$ cat src/rtl/fc_pkg.sv
// fc_pkg: values and types shared by the FC input collector slice.
//   FC_INPUT_SIZE     : words per frame (120)
//   WORD_SIZE         : bits per signed fixed-point feature word (16)
//   COUNT_WIDTH       : word-index counter width (2^7 >= 120)
//   word_t            : one feature word
//   collector_state_t : COLLECT (filling the vector) / HOLD (vector frozen for FC)
package fc_pkg;

  localparam int FC_INPUT_SIZE = 120;
  localparam int WORD_SIZE     = 16;
  localparam int COUNT_WIDTH   = 7;

  typedef logic [WORD_SIZE-1:0] word_t;

  typedef enum logic {
    COLLECT = 1'b0,
    HOLD    = 1'b1
  } collector_state_t;

endpackage

$ cat src/rtl/fc_input_collector_if.sv
// fc_input_collector_if: valid/ready word stream from the CNN into the collector.
//   in_valid : word present on in_data (master -> slave)
//   in_data  : CNN feature word        (master -> slave)
//   in_last  : final word of a CNN frame, qualified by in_valid (master -> slave)
//   in_ready : collector accepts a word this cycle (slave -> master)
// Modports: master (CNN side / testbench driver), slave (collector).
interface fc_input_collector_if
  import fc_pkg::*;
#(
  parameter int DATA_WIDTH = WORD_SIZE
);

  logic                  in_valid;
  logic [DATA_WIDTH-1:0] in_data;
  logic                  in_last;
  logic                  in_ready;

  modport master (
    output in_valid,
    output in_data,
    output in_last,
    input  in_ready
  );

  modport slave (
    input  in_valid,
    input  in_data,
    input  in_last,
    output in_ready
  );

endinterface

$ cat src/rtl/fc_input_collector_rise_detect.sv
// rise_detect: rising-edge detector for the FC stage's done level.
//   clk    : clock, rising edge
//   rst    : synchronous active-high reset, clears done_q
//   level_i: FC_done level
//   rise_o : level_i high while its registered copy done_q is still low
// done_q is updated every cycle regardless of what the collector is doing, so
// a done level that stays high never produces a second rise.
module rise_detect
  import fc_pkg::*;
(
  input  logic clk,
  input  logic rst,
  input  logic level_i,
  output logic rise_o
);

  logic done_q;

  // Registered copy of the done level.
  always_ff @(posedge clk) begin
    if (rst) begin
      done_q <= 1'b0;
    end else begin
      done_q <= level_i;
    end
  end

  assign rise_o = level_i & ~done_q;

endmodule

$ cat src/rtl/fc_input_collector.sv
// fc_input_collector: gathers FC_INPUT_SIZE CNN words from a valid/ready stream
// into a parallel vector for the FC stage.
//   clk         : clock, rising edge
//   rst         : synchronous active-high reset, highest priority
//   stream      : fc_input_collector_if.slave (in_valid/in_data/in_last/in_ready)
//   FC_done     : FC stage done level; only its rising edge releases HOLD
//   FC_inputs   : registered frame vector, word 0 = first word accepted
//   CNN_ready   : frame complete and held for the FC stage
//   frame_error : one-cycle pulse after a short frame is discarded
// Optional feature: define FC_COLLECTOR_RELU_EN to store negative words as 0
// (ReLU on ingest). Handshake and timing are identical either way.
module fc_input_collector
  import fc_pkg::*;
(
  input  logic                                        clk,
  input  logic                                        rst,
  fc_input_collector_if.slave                         stream,
  input  logic                                        FC_done,
  output logic [0:FC_INPUT_SIZE-1][WORD_SIZE-1:0]     FC_inputs,
  output logic                                        CNN_ready,
  output logic                                        frame_error
);

  localparam logic [COUNT_WIDTH-1:0] LAST_IDX = COUNT_WIDTH'(FC_INPUT_SIZE - 1);

  collector_state_t                          state_q;
  logic [COUNT_WIDTH-1:0]                    count_q;
  logic [0:FC_INPUT_SIZE-1][WORD_SIZE-1:0]   frame_q;
  logic                                      in_ready_q;
  logic                                      cnn_ready_q;
  logic                                      frame_error_q;

  logic  done_rise;
  logic  beat;
  word_t store_d;

  rise_detect u_rise_detect (
    .clk    (clk),
    .rst    (rst),
    .level_i(FC_done),
    .rise_o (done_rise)
  );

  // in_ready_q is only ever high in COLLECT, so it doubles as the state qualifier.
  assign beat = stream.in_valid & in_ready_q;

  // Word actually written into the vector; optionally clamps negatives to zero.
  always_comb begin
    store_d = stream.in_data;
`ifdef FC_COLLECTOR_RELU_EN
    if (stream.in_data[WORD_SIZE-1]) begin
      store_d = '0;
    end
`endif
  end

  // Collector FSM. in_ready/CNN_ready are registered alongside the state so
  // they always match it and never depend combinationally on the inputs.
  // The final index completes the frame even without in_last; in_last on an
  // earlier beat discards the frame without storing that word.
  always_ff @(posedge clk) begin
    if (rst) begin
      state_q       <= COLLECT;
      count_q       <= '0;
      frame_q       <= '0;
      in_ready_q    <= 1'b1;
      cnn_ready_q   <= 1'b0;
      frame_error_q <= 1'b0;
    end else begin
      frame_error_q <= 1'b0;
      case (state_q)
        COLLECT: begin
          if (beat) begin
            if (count_q == LAST_IDX) begin
              frame_q[count_q] <= store_d;
              count_q          <= '0;
              state_q          <= HOLD;
              in_ready_q       <= 1'b0;
              cnn_ready_q      <= 1'b1;
            end else if (stream.in_last) begin
              count_q       <= '0;
              frame_error_q <= 1'b1;
            end else begin
              frame_q[count_q] <= store_d;
              count_q          <= count_q + 1'b1;
            end
          end
        end
        HOLD: begin
          if (done_rise) begin
            state_q     <= COLLECT;
            in_ready_q  <= 1'b1;
            cnn_ready_q <= 1'b0;
          end
        end
        default: begin
          state_q     <= COLLECT;
          in_ready_q  <= 1'b1;
          cnn_ready_q <= 1'b0;
        end
      endcase
    end
  end

  assign stream.in_ready = in_ready_q;
  assign FC_inputs       = frame_q;
  assign CNN_ready       = cnn_ready_q;
  assign frame_error     = frame_error_q;

endmodule

$ cat src/flat_wrapper.sv
// flat-port wrapper written by rule: the top's interface ports become plain ports
module fc_input_collector_flat import fc_pkg::*;
  (clk, rst, FC_done, FC_inputs, CNN_ready, frame_error, stream_in_valid, stream_in_data, stream_in_last, stream_in_ready);
  fc_input_collector_if #(.DATA_WIDTH((WORD_SIZE))) stream_i ();
  input  logic clk;
  input  logic rst;
  input  logic FC_done;
  output logic [0:FC_INPUT_SIZE-1][WORD_SIZE-1:0] FC_inputs;
  output logic CNN_ready;
  output logic frame_error;
  input wire logic [$bits(stream_i.in_valid)-1:0] stream_in_valid;
  input wire logic [$bits(stream_i.in_data)-1:0] stream_in_data;
  input wire logic [$bits(stream_i.in_last)-1:0] stream_in_last;
  output wire logic [$bits(stream_i.in_ready)-1:0] stream_in_ready;
  assign stream_i.in_valid = stream_in_valid;
  assign stream_i.in_data = stream_in_data;
  assign stream_i.in_last = stream_in_last;
  assign stream_in_ready = stream_i.in_ready;
  fc_input_collector u_core (.clk(clk), .rst(rst), .stream(stream_i), .FC_done(FC_done), .FC_inputs(FC_inputs), .CNN_ready(CNN_ready), .frame_error(frame_error));
endmodule
$ cat config.mk
export PLATFORM = asap7
export DESIGN_NAME = fc_input_collector_flat
export DESIGN_NICKNAME = d
export VERILOG_FILES = /design/src/rtl/fc_pkg.sv /design/src/rtl/fc_input_collector_if.sv /design/src/rtl/fc_input_collector_rise_detect.sv /design/src/rtl/fc_input_collector.sv /design/src/flat_wrapper.sv
export SDC_FILE = /design/constraint.sdc
export NUM_CORES = 2
export LEC_CHECK = 0
export ABC_AREA = 1
export BUFFER_PORTS_ARGS = -buffer_cell BUFx2_ASAP7_75t_R
export CORE_AREA = 1 1 65.9 66.1
export CORNER = BC
export DETAILED_ROUTE_END_ITERATION = 16
export DIE_AREA = 0 0 66.9 67.1
export PLACE_DENSITY = 0.62
export SYNTH_ARGS = -nofsm -noshare
export SYNTH_HDL_FRONTEND = slang
export SYNTH_SLANG_ARGS = --single-unit
$ cat constraint.sdc
# times in ps, capacitances in fF
create_clock -name clk -period 260 [get_ports clk]
set_clock_uncertainty 10 [all_clocks]
set_input_delay 39 -clock clk [delete_from_list [all_inputs] [get_ports clk]]
set_output_delay 39 -clock clk [all_outputs]
set_load 1 [all_outputs]
### Word-level counts from Yosys, hierarchy flattened

Index checks and enable logic that the tools add are counted.

* bits of input ports: 21
* logic and storage cells: 165
* output and inout bits: 1923
* bits in registers: 1932

* mux-type cells: 20
* order comparisons: 2
* $add $sub $neg: 1
* equal/unequal tests: 5
* bitwise logic cells: 6
* reductions and logical operators: 5

Operators with widths (count)
* 2-to-1 mux 1920 bit: 2
* bitwise mux 1920 bit: 1
* demux 16 bit (select 7 bit): 1
* 2-to-1 mux 16 bit: 1
* 2-to-1 mux 7 bit: 2
* 2-to-1 mux 1 bit: 10
* greater-or-equal comparator 8 bit (second input constant): 1
* < comparator 8 x 1 -> 1 bit (second input constant): 1
* inverter 7 -> 8 bit: 1
* adder 7 x 1 -> 7 bit (second input constant): 1
* == test 7 bit (second input constant): 1
* != test 2 x 1 -> 1 bit (second input constant): 3
* case mux 1 bit (2 select lines): 3
* AND reduction 3 bit: 2
* OR reduction 4 bit: 1
* inverter 1 bit: 3
* bitwise AND 1 bit: 2
* != test 2 bit (second input constant): 1
* AND reduction 2 bit: 1
* logical AND 1 bit: 1

### Longest topological paths before layout

* word-level depth: 8
* gate-level depth with buffers: 11
* gate-level depth less buffers: 8

### By module

Synthesis repeated with hierarchy kept, for this count alone.

* cells, all modules: 10761
* area, all modules: 1360.095 µm²

Modules (own cells, without submodules)
* fc_input_collector: seq. area each 563.080 µm², area each 1359.454 µm², times used 1, cells an instance 10757
* rise_detect: seq. area each 0.292 µm², area each 0.642 µm², times used 1, cells an instance 4

### Worst setup path before layout

Ideal clock, no wire load.

* path type: flip-flop to flip-flop
* start: register u_core.count_q[0]
* end: register u_core.frame_q (netlist bit u_core.FC_inputs[709])
* slack: 14.9 ps
* required time: 234.7 ps
* buffers on the path: 2
* arrival time: 219.8 ps
* clock period less this slack: 245.1 ps
* cell stages (with the launch flop): 9
* library setup time: 15.3 ps
* path through: DFFHQNx1 NOR2x1 NAND2x1 BUFx2 NOR2x1 NAND3x1 BUFx3 OAI21x1 NOR2x1

* longest elaborated chain between the ends: 8
* elaborated cells between the ends (all ways): 12
* classes of those cells: 2 x order compare; 2 x eq/ne; 5 x mux; 1 x bitwise; 2 x reduce/logical

Ends and longest elaborated chain
* start: declaration: line fc_input_collector.sv:27 `logic [COUNT_WIDTH-1:0] count_q;`
* start signal: assignment: line fc_input_collector.sv:85 `count_q <= count_q + 1'b1;`
* inverter 7 -> 8 bit (implied by the code): line fc_input_collector.sv:75, fc_input_collector.sv:84
* greater-or-equal comparator 8 bit (implied by the code) / < comparator 8 x 1 -> 1 bit (equally long branches): line fc_input_collector.sv:75, fc_input_collector.sv:84
* logical AND 1 bit (implied by the code): line fc_input_collector.sv:75, fc_input_collector.sv:84
* 2-to-1 mux 16 bit (implied by the code): line fc_input_collector.sv:75, fc_input_collector.sv:84
* demux 16 bit (select 7 bit): line fc_input_collector.sv:75, fc_input_collector.sv:84
* bitwise mux 1920 bit: line fc_input_collector.sv:75, fc_input_collector.sv:84
* 2-to-1 mux 1920 bit: line fc_input_collector.sv:80 `end else if (stream.in_last) begin`
* 2-to-1 mux 1920 bit: line fc_input_collector.sv:74 `if (count_q == LAST_IDX) begin`
* end signal: indexed assignment: line fc_input_collector.sv:75 `frame_q[count_q] <= store_d;`
* end signal: indexed assignment: line fc_input_collector.sv:84 `frame_q[count_q] <= store_d;`
* end: declaration: line fc_input_collector.sv:28 `logic [0:FC_INPUT_SIZE-1][WORD_SIZE-1:0] frame_q;`

Several ways; a longest one is shown, not always the timed one. The select of a mux whose other input is x is not followed.
A chain may end at the register's enable or synchronous reset.

### Worst setup path in the final report

* start: register u_core.count_q[4]
* end: register u_core.frame_q (netlist bit u_core.FC_inputs[1763])

Same word-level chain as after synthesis.

==> key figures <==
CTS
  • Number of buffers created by CTS: roughly 110
  • Clk Latency, worst-skew pair: 104 ps
  • Clock tree buffer depth: 4
  • CTS clock-pin slew for the worst setup and hold paths: 20 ps
  • CTS H-Tree Depth: 3
  • Clock sink total: 1932
  • CTS Root Cell: BUFx16f
  • TritonCTS clock tree: built

Pwr
  • Comb power frac: 7.0%
  • Power Dens Cells: 14300 nW/um2
  • Leakage power: 1170 nW
  • Maximum vdd drop: a little under 10 mV
  • Switch Pwr: between 5 and 6 mW
  • Clock power frac: 45.7%
  • Net Sw Frac: 23.4%
  • Seq pwr share: a little under half
  • Internal Pwr Total: between 15 and 20 mW

Place
  • I/O Buffers: 1943
  • Dpl ws: -11.6 ps
  • Gpl congestion: ~0.59
  • Final HPWL DP: 36.7 mm

Finish
  • Filler cells: between 20000 and 25000
  • Share of layout cells above drive strength 1: 37.8%
  • # diodes: 0
  • Layout area overhead: 21.9%
  • Nets: 13500
  • Final Util: 39.3%

Setup path
  • Buf/Inv on CP: 7
  • Worst EP required: 349 ps
  • Most frequent CP cell: BUFx3
  • Critical path arrival: 351 ps
  • Setup crit end kind: register
  • CP cell instances: BUFx3, INVx1, NOR2x2, BUFx3, NAND2x1, INVx2, BUFx3, NAND2x1, NOR2x1, BUFx6f, BUFx3, OAI21x1, NOR2x1
  • Critical path launch point type: register
  • FF-to-FF path depth: 13
  • Delay-heaviest family, CP: buffers and inverters
  • Critical-path top delay cell: DFFHQNx1
  • End of the worst register-to-register path: u_core.FC_inputs[1763]$_SDFFE_PP0P_
  • R2r setup slk: -3 ps
  • Setup CP Type: reg2reg
  • CP max stage delay: ~46 ps
  • Reg-to-reg startpoint: u_core.count_q[4]$_SDFFE_PP0P_
  • CP max FO: 17

Synth
  • Synth area leader: DFFHQNx1
  • Ys async rst share: 0%
  • Adder-Cell Fraction of Synth Area: 0%
  • Sequential element share of the synthesized area: 41.6%
  • Yosys cell types: 26
  • Share of the synthesized area in the top cell type: roughly two fifths
  • Count leader, synth: INVx1
  • Main combinational cell family by area after synthesis: simple AND/OR/NAND/NOR gates
  • Top_reg_cell synth: DFFHQNx1
  • Mapped Nets: 11100
  • Post-synthesis simple-gate area fraction: 28.6%
  • Compound-Gate Fraction of Synth Area: between 10% and 20%
  • XOR/XNOR Fraction of Synth Area: 0%
  • Average size of a mapped cell: between 0.1 and 0.15 um2
  • Yosys warns: 1
  • Mapped Cells: about 11000
  • Synth top cells by count: INVx1, DFFHQNx1, OAI21x1, NOR2x1, AND2x2
  • Post-synth design cell area: 1350 um2
  • Top cells by area, synth: DFFHQNx1, OAI21x1, NOR2x1
  • Synthesized flop and latch total: 1932

Floorplanning
  • Die area: ~4500 um2
  • Core Area: 4200 um2
  • Die H: 67.1 um
  • # IOs: 1944
  • Row cnt: between 200 and 250
  • DIE WIDTH: between 60 and 70 um
  • Starting density of the core: 32.2%

Flow run
  • Max Cap Violations: 0

Drt
  • Via count: roughly 100k
  • M2 wire length: 17.8 mm
  • Final wirelength: between 40 and 50 mm
  • Post-detailed-route wirelength per cell: 3.33 um
  • DRC violations left: 0
  • Routed Antenna Nets: 0
  • 1st-pass router iterations: 6
  • Starting DRT DRC Count: 1518
  • M3 routed WL: 23.2 mm
  • Via-to-Cell Ratio: 7.06
  • M4 wire length: 5.29 mm

Worst hold path
  • Hold path start: stream_in_data[5]
  • Hold worst-path end: u_core.FC_inputs[1317]$_SDFFE_PP0P_
  • WHS Path Cells: 7
  • Hold crit path type: in2reg

Timing
  • Final worst path period share: 101%
  • Setup ws final: -2.77 ps
  • Tmin final: 263 ps
  • Final setup viols: 14
  • Slew of the pin with the lowest slew margin: 180 ps
  • RSZ-0062 raised after global routing: true
  • Final hold vios: 0
  • Worst slew margin: 43.7%
  • Max-slew violations: 0
  • Post-route setup TNS: -14.4 ps
  • Peak Freq: 3810 MHz

GRT
  • GRT overflow: 0
  • GRT Overall Usage: 12.1%
  • Largest net degree at the start of global routing: 60
  • Vias in the first global route: 86100
  • Global-route wire length before repair: 63.4 mm

Status
  • Failing checks: negative setup slack
  • Outcome: finished, violations left
==> through the flow <==
stage	hold WS, ps	power [mW]	std cells	instance area (um2)
floorplan	25.1	12.7	11100	1350
global placement	27.7	13.2	13900	1560
detailed placement	27.7	13.2	13900	1560
CTS	0.287	23.7	14200	1630
global route	18.1	24.1	14300	1650
finish	21.0	23.7	14300	1650
==> power groups by stage <==
stage                     logic (mW)  registers, mW  clock network, mW
final                           1.65           11.2               10.8
after global routing            1.71           11.2               11.2
after CTS                       1.60           11.2               10.9
after detailed placement        1.56           11.6                  0
after global placement          1.56           11.6                  0
after floorplan                 1.11           11.6                  0
==> logic make-up after synthesis <==
logic type / Yosys count
flip-flops: 1932
AO/OA/AOI/OAI: 2073
buffers and inverters: 2872
AND/OR/NAND/NOR: 4187
==> flip-flops by register name, summed over array words and instances (netlist names) <==
register / cells
u_core.CNN_ready: 1
u_core.FC_inputs: 1920
u_core.count_q: 7
u_core.frame_error: 1
u_core.state_q: 1
u_core.stream.in_ready: 1
u_core.u_rise_detect.done_q: 1
==> worst max path at each step <==
stage | from | end | cells after the start
6_report | u_core.count_q[4]$_SDFFE_PP0P_ | u_core.FC_inputs[1763]$_SDFFE_PP0P_ | 13
2_1_floorplan | u_core.count_q[0]$_SDFFE_PP0P_ | u_core.FC_inputs[709]$_SDFFE_PP0P_ | 8
5_1_grt | u_core.count_q[3]$_SDFFE_PP0P_ | u_core.FC_inputs[1247]$_SDFFE_PP0P_ | 13
4_1_cts | u_core.count_q[4]$_SDFFE_PP0P_ | u_core.FC_inputs[756]$_SDFFE_PP0P_ | 10
3_3_place_gp | stream_in_valid | u_core.FC_inputs[1105]$_SDFFE_PP0P_ | 10
3_5_place_dp | stream_in_valid | u_core.FC_inputs[1104]$_SDFFE_PP0P_ | 11
==> repair_timing <==
action,in CTS,in global routing
pin swaps,2,68
gates cloned,1,35
gates resized for setup,31,244
hold buffers,103,0
endpoints found under the hold margin,1272,0
setup buffers,10,92
setup endpoints to repair,156,924
==> cell usage in the layout (no fill, tap or decap), types with 3 or more instances in the layout <==
cell type,n
NAND3x1,161
INVx4,4
CKINVDCx6p67,3
NAND3x2,21
BUFx12,19
INVx1,1933
BUFx4f,31
INVx5,4
BUFx3,663
NOR2x2,42
BUFx24,110
INVx8,3
BUFx2,2045
BUFx16f,9
AO21x1,18
BUFx6f,469
AND3x1,7
AND2x4,17
NOR2x1,1847
DFFHQNx1,1932
OA21x2,17
BUFx12f,24
AND2x2,1547
INVx3,19
AOI21x1,147
OAI21x1,1891
NAND2x2,38
AND4x1,224
INVx2,30
NAND2x1,282
==> per-layer routing <==
metal | up-vias | GRT usage [%]
M7 | - | 0
M6 | 0 | 0
M5 | 2 | 1.84
M4 | 1350 | 4.66
M3 | 6051 | 25.0
M2 | 55600 | 27.1
M1 | 37900 | -
==> tightest hold or removal path: cells and delay by family <==
| family | cells | cell delay [ps] |
|---|---|---|
| simple gates | 1 | 7 |
| compound gates | 1 | 17 |
| buf+inv | 5 | 77 |
==> layout make-up <==
type / count / area (um2) / area share, %
inverter: 1975 / 87.3 / 5.29
clock buffer: 166 / 55.5 / 3.37
sequential: 1932 / 563 / 34.1
tap: 722 / 21.1 / 1.28
multi-input combinational: 6260 / 632 / 38.3
timing repair buffer: 3209 / 286 / 17.3
clock inverter: 26 / 4.46 / 0.270
No activity file was read; power rests on OpenSTA's default activity.
